## src/rtl/cadder_ctrl.sv

```systemverilog
// Sequencer for the 26-bit accumulating adder: drives en/in_sel for MAC (+ optional bias) and complement ops.
// Define CADDER_CTRL_BIAS_EN to append a one-cycle bias add (in_sel=10) to every MAC.
module cadder_ctrl #(
  parameter int NW = 6
) (
  input  logic          clk,
  input  logic          reset,
  input  logic          start,
  input  logic          op,
  input  logic [NW-1:0] n_terms,
  input  logic          abort,
  input  logic          mul_valid,
  output logic          mul_ready,
  input  logic          add_ovf,
  output logic          add_en,
  output logic [1:0]    add_sel,
  output logic          busy,
  output logic          done,
  output logic          ovf_sticky,
  output logic [NW-1:0] term_idx
);

`ifdef CADDER_CTRL_BIAS_EN
  typedef enum logic [2:0] {IDLE, FIRST, ACC, BIAS, CPL, DONE} state_t;
  localparam state_t MAC_END = BIAS;
`else
  typedef enum logic [2:0] {IDLE, FIRST, ACC, CPL, DONE} state_t;
  localparam state_t MAC_END = DONE;
`endif

  state_t        state_reg, state_next;
  logic [NW-1:0] n_reg;
  logic [NW-1:0] term_idx_reg;
  logic [NW-1:0] idx_inc;
  logic          ovf_reg;
  logic          en_d_reg;
  logic          busy_reg, busy_next;
  logic          done_reg;
  logic          accept;

  assign idx_inc = term_idx_reg + NW'(1);
  assign accept  = (state_reg == IDLE) && start && !abort;

  always_comb begin
    state_next = state_reg;
    add_en     = 1'b0;
    add_sel    = 2'b00;
    mul_ready  = 1'b0;
    case (state_reg)
      IDLE: begin
        if (start) state_next = op ? CPL : FIRST;
      end
      FIRST: begin
        add_sel   = 2'b00;
        add_en    = mul_valid;
        mul_ready = mul_valid;
        if (mul_valid) state_next = (n_reg > NW'(1)) ? ACC : MAC_END;
      end
      ACC: begin
        add_sel   = 2'b01;
        add_en    = mul_valid;
        mul_ready = mul_valid;
        if (mul_valid && (idx_inc == n_reg)) state_next = MAC_END;
      end
`ifdef CADDER_CTRL_BIAS_EN
      BIAS: begin
        add_sel    = 2'b10;
        add_en     = 1'b1;
        state_next = DONE;
      end
`endif
      CPL: begin
        add_sel    = 2'b11;
        add_en     = 1'b1;
        state_next = DONE;
      end
      DONE: begin
        state_next = IDLE;
      end
      default: begin
        state_next = IDLE;
      end
    endcase
    // Abort kills the enable in the same cycle so the adder never sees a partial step.
    if (abort) begin
      state_next = IDLE;
      add_en     = 1'b0;
      mul_ready  = 1'b0;
    end
    busy_next = (state_next != IDLE) && (state_next != DONE);
  end

  always_ff @(posedge clk) begin
    if (reset) begin
      state_reg    <= IDLE;
      n_reg        <= '0;
      term_idx_reg <= '0;
      ovf_reg      <= 1'b0;
      en_d_reg     <= 1'b0;
      busy_reg     <= 1'b0;
      done_reg     <= 1'b0;
    end else begin
      state_reg <= state_next;
      en_d_reg  <= add_en;
      busy_reg  <= busy_next;
      done_reg  <= (state_next == DONE);
      if (accept) begin
        n_reg        <= (n_terms == '0) ? NW'(1) : n_terms;
        term_idx_reg <= '0;
        ovf_reg      <= 1'b0;
      end else begin
        if (mul_ready) term_idx_reg <= idx_inc;
        // Only overflow following one of our own enables counts; older flags are stale.
        if (en_d_reg) ovf_reg <= ovf_reg | add_ovf;
      end
    end
  end

  assign busy       = busy_reg;
  assign done       = done_reg;
  assign ovf_sticky = ovf_reg;
  assign term_idx   = term_idx_reg;

endmodule

```

## config.mk

```make
export PLATFORM = ihp-sg13g2
export DESIGN_NAME = cadder_ctrl
export DESIGN_NICKNAME = d
export VERILOG_FILES = /design/src/rtl/cadder_ctrl.sv
export SDC_FILE = /design/constraint.sdc
export NUM_CORES = 1
export LEC_CHECK = 0
export BUFFER_PORTS_ARGS = -buffer_cell sg13g2_buf_1
export CAP_MARGIN = 10
export CORE_AREA = 18 18 81 84
export DETAILED_ROUTE_END_ITERATION = 10
export DIE_AREA = 0 0 99 102
export PLACE_DENSITY = 0.7
export SKIP_CTS_REPAIR_TIMING = 1
export SYNTH_ARGS = -nofsm -noshare
export SYNTH_HDL_FRONTEND = slang
export SYNTH_SLANG_ARGS = --single-unit
```

## constraint.sdc

```tcl
create_clock -name clk -period 1.4 [get_ports clk]
set_input_delay 0 -clock clk [delete_from_list [all_inputs] [get_ports clk]]
set_output_delay 0 -clock clk [all_outputs]
set_load 0.01 [all_outputs]
```

==> impl_metrics.yaml, run 1 <==
status:
  status: "completed"
grt:
  grt_first_pass_wirelength_um: 5440
  antenna_found_initial: 0
  grt_pass1_vias: 887
  grt_max_degree: 9
  grt_use_total_pct: 5.02
  overflow: 0
clock_tree:
  clk_latency_ns: 0.19
  cts_sinks: 18
  htree_levels: 2
  clk_root_buffer_cell: "buf_2"
  numCtsBuffers: 5
  clkTransAtPathRegs_ns: 0.06
  cts_buffer_depth: 2
  cts_tree: "done"
floorplan:
  fp.dieH_um: 102
  tap_cells: 0
  dieArea_um2: 10100
  row_count: 17
  ios: 26
  coreArea_um2: 4010
  dieWidth_um: 99
  start_util_pct: 45.8
detailed_routing:
  viasPerCell: 5.35
  first_iter_violations: 24
  wire_per_inst_um: 20.9
  drt-metal2-wl_um: 1940
  drc_errors: 0
  topRoutingLayerUsed: "Metal4"
  routed-via-count: 861
  wl_metal4_um: 40
  dr_wl_metal3_um: 1380
  ant_nets: 0
  routed_wl_um: 3360
  drtPass1Iterations: 4
sta:
  fin_setup_tns_ns: 0
  drv_slew: 0
  drv_fanout: 0
  finalHoldViolCount: 0
  timing.hold.ws_ns: 0.00267
  tightest_slew_ns: 0.389
  timing.final.crit_period_ns: 1.20
  slew_headroom_pct: 84.5
  finalCritPeriodShare_pct: 86.0
  fin_skew_ns: 0.00507
  fmax_mhz: 831
  setup_violations: 0
  grt_setup_unrepaired: "no"
yosys:
  ys_seq_area_share_pct: 48.0
  syn-cell-area_um2: 1840
  avgSynthCellArea_um2: 16.7
  netlist.area_leader.share_pct: 48.0
  synthFlopType: "dfrbpq_1"
  synth-seq-cells: 18
  yosysWarnings: 1
  ys_types: 27
  synth_area_leaders: "dfrbpq_1, xnor2_1, xor2_1"
  synth_cells: 110
  synth_top_cell_by_area: "dfrbpq_1"
power:
  power_density_nw_per_um2: 446
  peakVddDrop_mv: 3.38
  power_leakage_nw: 117
place:
  port-buffer-count: 25
  placed_cell_area_um2: 2130
  place_congestion: 0.510
  hpwl_um: 2770
finish:
  syn_to_final_growth_pct: 20.5
  postLayoutCellArea_um2: 2220
  final_common_cell: "buf_1"
  antennaDiodeCount: 0
  final_util_pct: 55.2
  drive_gt1_share_pct: 4.97
  final_cell_mix: "buf_1, dfrbpq_1, tiehi, nor2_1"
  fin_nets: 174
min_path:
  worstHoldPathCells: 3
  hold_class: "in2reg"
critical_path:
  worstSetupEndpointType: "register"
  criticalPathCategory: "reg2reg"
  crit_path_max_incr_delay_ns: 0.32
  required_ns: 1.47
  r2r_slack_ns: 0.20
  worstPathMaxFanout: 8
  slowest_stage: "nor4_2"
  reg2regPathDepth: 5
  crit_arrival_ns: 1.28
  start_kind: "register"
  path_cells: "xnor2_1, nor4_2, nand4_1, xor2_1, nor2_2"
  path_delay_family: "simple AND/OR/NAND/NOR gates"
  critPathBufInv: 0
  cp_num_cells: 5
flow_run:
  drv_cap: 0
==> per-stage QoR <==
| stage | total power, mW | setup slack (ns) | instances |
|---|---|---|---|
| floorplan | 0.784 | 0.308 | 127 |
| global placement | 0.807 | 0.321 | 152 |
| detailed placement | 0.809 | 0.229 | 152 |
| CTS | 0.993 | 0.206 | 159 |
| global route | 1.03 | 0.111 | 161 |
| finish | 0.987 | 0.196 | 161 |
==> Yosys cell counts (all sizes together) (3+ instances only) <==
cell     n
o21ai    4
nor2b    7
nand4    3
inv      6
a21oi    4
xnor2    8
xor2     7
dfrbpq  18
and2     3
nand2    7
nand3b   4
nor4     3
nor2    10
nand2b   6
nand3    3
a22oi    5
==> cell families (layout without fill, tap and decap cells) <==
| logic type | Yosys count | count (layout) | share of synthesized area (%) |
|---|---|---|---|
| flip-flops | 18 | 18 | 48.0 |
| buffers and inverters | 8 | 42 | 3.46 |
| other | 1 | 18 | 0.395 |
| AO/OA/AOI/OAI | 16 | 16 | 9.07 |
| XOR/XNOR | 15 | 15 | 11.8 |
| AND/OR/NAND/NOR | 52 | 52 | 27.2 |
==> where the power goes <==
group | internal (mW) | switching (mW) | total [mW]
combinational | 0.0368 | 0.0444 | 0.0812
clock | 0.0752 | 0.110 | 0.186
sequential | 0.711 | 0.00974 | 0.721
total | 0.823 | 0.164 | 0.987
==> worst min-delay path: stages <==
cell     delay (ns)
buf_1          0.07
nand2_1        0.04
a21oi_1        0.05
==> layer usage <==
metal,up-vias,global-route usage (%)
Metal5,-,0
Metal4,0,0
Metal3,17,7.10
Metal2,375,13.6
Metal1,469,-
==> worst paths after layout <==
kind	startpoint	to
setup / recovery	state_reg[1]	term_idx[5]
hold / removal	n_terms[3]	n_reg[3]
setup reg to reg	state_reg[1]	term_idx[5]
hold reg to reg	ovf_sticky	ovf_sticky
==> layout make-up <==
cell class,instances,area (um2)
clock buffers,5,45.4
clock inverters,2,10.9
fillers,242,1790
inverters,6,32.7
multi-input cells,83,885
flip-flops and latches,18,882
tie cells,18,131
repair buffers,29,229
Power figures use the tool's default switching activity.
==> inputs of run 2 (changes only) <==
--- a/config.mk
+++ b/config.mk
@@ -8,6 +8,7 @@
 export BUFFER_PORTS_ARGS = -buffer_cell sg13g2_buf_1
 export CAP_MARGIN = 10
 export CORE_AREA = 18 18 81 84
+export CTS_BUF_LIST = sg13g2_buf_16
 export DETAILED_ROUTE_END_ITERATION = 10
 export DIE_AREA = 0 0 99 102
 export PLACE_DENSITY = 0.7
==> impl_metrics.yaml, run 2 (synthesis results as in run 1) <==
status:
  status: "completed"
floorplan:
  tap_cells: 0
  start_util_pct: 45.8
  fp.dieH_um: 102
  dieArea_um2: 10100
  dieWidth_um: 99
  row_count: 17
  ios: 26
  coreArea_um2: 4010
critical_path:
  criticalPathCategory: "reg2reg"
  crit_arrival_ns: 1.19
  required_ns: 1.41
  worstSetupEndpointType: "register"
  start_kind: "register"
  worstPathMaxFanout: 8
clock_tree:
  cts_tree: "done"
  cts_sinks: 18
  clk_latency_ns: 0.13
  numCtsBuffers: 5
  htree_levels: 2
  cts_buffer_depth: 2
  clk_root_buffer_cell: "buf_16"
  clkTransAtPathRegs_ns: 0.02
detailed_routing:
  routed-via-count: 842
  topRoutingLayerUsed: "Metal5"
  drc_errors: 0
  drt-metal2-wl_um: 1970
  routed_wl_um: 3390
  drtPass1Iterations: 4
  wl_metal4_um: 24
  ant_nets: 0
  viasPerCell: 5.30
  wire_per_inst_um: 21.3
  first_iter_violations: 32
  dr_wl_metal3_um: 1380
sta:
  finalCritPeriodShare_pct: 84.4
  drv_slew: 0
  setup_violations: 0
  fin_setup_tns_ns: 0
  grt_setup_unrepaired: "no"
  fin_skew_ns: 0.000772
  timing.final.crit_period_ns: 1.18
  tightest_slew_ns: 0.375
  finalHoldViolCount: 0
  fmax_mhz: 846
  slew_headroom_pct: 85.1
  drv_fanout: 0
  fin_ws_ns: 0.219
finish:
  drive_gt1_share_pct: 5.03
  fin_nets: 172
  final_cell_mix: "buf_1, dfrbpq_1, tiehi, nor2_1"
  syn_to_final_growth_pct: 28.6
  nFillCells: 225
  antennaDiodeCount: 0
  final_common_cell: "buf_1"
power:
  peakVddDrop_mv: 12.2
  sequentialPowerShare_pct: 48.3
  power_density_nw_per_um2: 637
  p_sw_uw: 231
  power_leakage_nw: 113
  total_power_mw: 1.51
  p_int_mw: 1.27
  pwr-share-clk_pct: 46.5
  combinationalPowerShare_pct: 5.2
  p_sw_share_pct: 15.3
place:
  place_congestion: 0.510
  port-buffer-count: 25
  dp_slack_ns: 0.229
  hpwl_um: 2770
grt:
  overflow: 0
  grt_pass1_vias: 898
  grt_first_pass_wirelength_um: 5500
  antenna_found_initial: 0
  grt_max_degree: 9
  grt_use_total_pct: 5.11
min_path:
  hold_class: "in2reg"
flow_run:
  drv_cap: 0
run 2: cell types whose count changed in the layout (fill, tap and decap cells not counted), sizes merged:
| cell | before | now |
|---|---|---|
| dlygate4sd3 | 2 | 0 |
run 2: power groups by stage:
| stage | Combinational [mW] | Clock [mW] | Sequential, mW |
|---|---|---|---|
| 2_1_floorplan | 0.0542 | 0 | 0.730 |
| 3_3_place_gp | 0.0753 | 0 | 0.731 |
| 3_5_place_dp | 0.0771 | 0 | 0.732 |
| 4_1_cts | 0.0777 | 0.707 | 0.727 |
| 5_1_grt | 0.0877 | 0.738 | 0.729 |
| 6_report | 0.0779 | 0.700 | 0.727 |
run 2: final timing paths:
check,from,to,slack [ns],depth (start not counted)
worst max register to register,state_reg[1],term_idx[5],0.22,5
worst min register to register,ovf_sticky,ovf_sticky,0.28,2
worst max-delay path,state_reg[1],term_idx[5],0.22,5
worst min-delay path,add_ovf,ovf_sticky,0.05,3
run 2: worst max-delay path, stage by stage (launching register included):
cell,delay (ns)
dfrbpq_1,0.22
xnor2_1,0.13
nor4_2,0.31
nand4_1,0.20
xor2_1,0.14
nor2_2,0.05
run 2: routing by layer:
metal | GRT usage, % | vias up
Metal3 | 7.62 | 13
Metal5 | 0 | -
Metal4 | 0 | 2
Metal1 | - | 466
Metal2 | 13.4 | 361
run 2: through the flow:
stage,hold WS [ns],util (%),cells,area (um2)
4_1_cts,0.0510,59.0,159,2360
5_1_grt,0.0612,59.0,159,2360
3_3_place_gp,0.187,53.0,152,2130
2_1_floorplan,0.0527,-,127,1960
6_report,0.0527,59.0,159,2360
3_5_place_dp,0.191,53.0,152,2130
run 2: area by class of cell:
class | count | area, um2 | area share, %
clock inverters | 2 | 10.9 | 0.460
clock buffers | 5 | 227 | 9.59
flip-flops and latches | 18 | 882 | 37.3
tie cells | 18 | 131 | 5.53
inverters | 6 | 32.7 | 1.38
repair buffers | 27 | 196 | 8.29
multi-input cells | 83 | 885 | 37.5
==> inputs of run 3 (changes only) <==
--- a/config.mk
+++ b/config.mk
@@ -11,7 +11,7 @@
 export CTS_BUF_LIST = sg13g2_buf_16
 export DETAILED_ROUTE_END_ITERATION = 10
 export DIE_AREA = 0 0 99 102
-export PLACE_DENSITY = 0.7
+export PLACE_DENSITY = 0.73
 export SKIP_CTS_REPAIR_TIMING = 1
 export SYNTH_ARGS = -nofsm -noshare
 export SYNTH_HDL_FRONTEND = slang
==> constraint.sdc (replaced) <==
create_clock -name clk -period 1 [get_ports clk]
set_input_delay 0 -clock clk [delete_from_list [all_inputs] [get_ports clk]]
set_output_delay 0 -clock clk [all_outputs]
set_load 0.01 [all_outputs]
==> impl_metrics.yaml, run 3 (synthesis results as in run 1) <==
status:
  status: "finished with violations"
  violations: "setup timing"
sta:
  grt_setup_unrepaired: "yes"
  drv_fanout: 0
  fin_setup_tns_ns: -0.00347
  finalCritPeriodShare_pct: 100
  drv_slew: 0
  slew_headroom_pct: 93.7
  fin_skew_ns: 0.00131
  fmax_mhz: 997
  setup_violations: 1
  timing.final.crit_period_ns: 1.00
  tightest_slew_ns: 0.157
  finalHoldViolCount: 0
  fin_ws_ns: -0.00347
detailed_routing:
  drt-metal2-wl_um: 1930
  drc_errors: 0
  routed_wl_um: 3450
  drtPass1Iterations: 4
  wl_metal4_um: 126
  routed-via-count: 902
  ant_nets: 0
  viasPerCell: 5.21
  dr_wl_metal3_um: 1390
  first_iter_violations: 56
  wire_per_inst_um: 19.9
critical_path:
  worstSetupEndpointType: "register"
  r2r_slack_ns: -0.003
  reg2regPathDepth: 5
  timing.rr.start: "n_reg[1]"
  crit_arrival_ns: 1.01
  required_ns: 1.01
  worstPathMaxFanout: 5
  start_kind: "register"
  criticalPathCategory: "reg2reg"
  reg2reg_to: "busy"
min_path:
  whs_endpoint: "n_reg[3]"
  hold_start: "n_terms[3]"
  hold_class: "in2reg"
  worstHoldPathCells: 3
finish:
  fin_nets: 186
  final_util_pct: 62.4
  syn_to_final_growth_pct: 36.0
  final_common_cell: "buf_1"
  drive_gt1_share_pct: 13.3
  layoutNonFillerInstCount: 173
  antennaDiodeCount: 0
  final_cell_mix: "buf_1, tiehi, dfrbpq_1, inv_1, xnor2_1"
floorplan:
  dieWidth_um: 99
  coreArea_um2: 4010
  ios: 26
  start_util_pct: 45.8
  fp.dieH_um: 102
  dieArea_um2: 10100
  tap_cells: 0
  row_count: 17
place:
  port-buffer-count: 25
  hpwl_um: 2880
  dp_slack_ns: -0.000546
  place_inst: 165
  place_congestion: 0.491
clock_tree:
  cts_buffer_depth: 2
  numCtsBuffers: 5
  clk_root_buffer_cell: "buf_16"
  clkTransAtPathRegs_ns: 0.02
  cts_sinks: 18
  clk_latency_ns: 0.13
  htree_levels: 2
  cts_tree: "done"
flow_run:
  drv_cap: 0
power:
  peakVddDrop_mv: 8.11
  power_leakage_nw: 107
  total_power_mw: 2.12
  power_density_nw_per_um2: 849
grt:
  overflow: 0
  grt_use_total_pct: 5.28
  grt_pass1_vias: 922
  antenna_found_initial: 0
  grt_first_pass_wirelength_um: 5670
  grt_max_degree: 8
-- run 3: cell count changes in the layout (fill, tap and decap cells not counted), sizes merged --
cell	change
buf	+14
-- run 3: layout make-up --
cell class	instances	area (um2)
multi-input combinational	83	900
inverter	6	32.7
clock buffer	5	227
timing repair buffer	41	307
tie	18	131
fill	220	1510
clock inverter	2	10.9
sequential	18	893
-- run 3: worst max-delay path by stage --
stage | endpoint | slack, ns | startpoint | depth (start not counted)
3_3_place_gp | busy | 0.02 | n_reg[1] | 5
2_1_floorplan | term_idx[5] | -0.09 | state_reg[0] | 6
3_5_place_dp | busy | -0.0005 | term_idx[1] | 5
6_report | busy | -0.003 | n_reg[1] | 5
4_1_cts | busy | -0.005 | term_idx[1] | 5
5_1_grt | term_idx[4] | -0.07 | state_reg[1] | 7
-- run 3: worst max-delay path, cell delays in order, from the launching register on --
cell and delay [ns]:
dfrbpq_1 0.21, or4_1 0.22, nor3_1 0.14, nand3b_1 0.11
a21o_1 0.12, nand3b_1 0.07
-- run 3: power by group --
group | switching (mW) | internal [mW]
sequential | 0.0107 | 1.01
clock | 0.247 | 0.732
combinational | 0.0674 | 0.0572
-- run 3: stage by stage --
stage                     hold slack [ns]  cell area (um2)
final                              0.0540             2500
after global routing               0.0632             2500
after detailed placement            0.191             2220
after CTS                          0.0493             2460
after global placement              0.190             2220
after floorplan                    0.0527             1960
-- run 3: routing by layer --
layer | share of wire [%] | vias up | GRT usage (%)
Metal1 | - | 494 | -
Metal2 | 56 | 390 | 13.8
Metal3 | 40 | 18 | 7.92
Metal4 | 3.7 | 0 | 0
Metal5 | 0 | - | 0
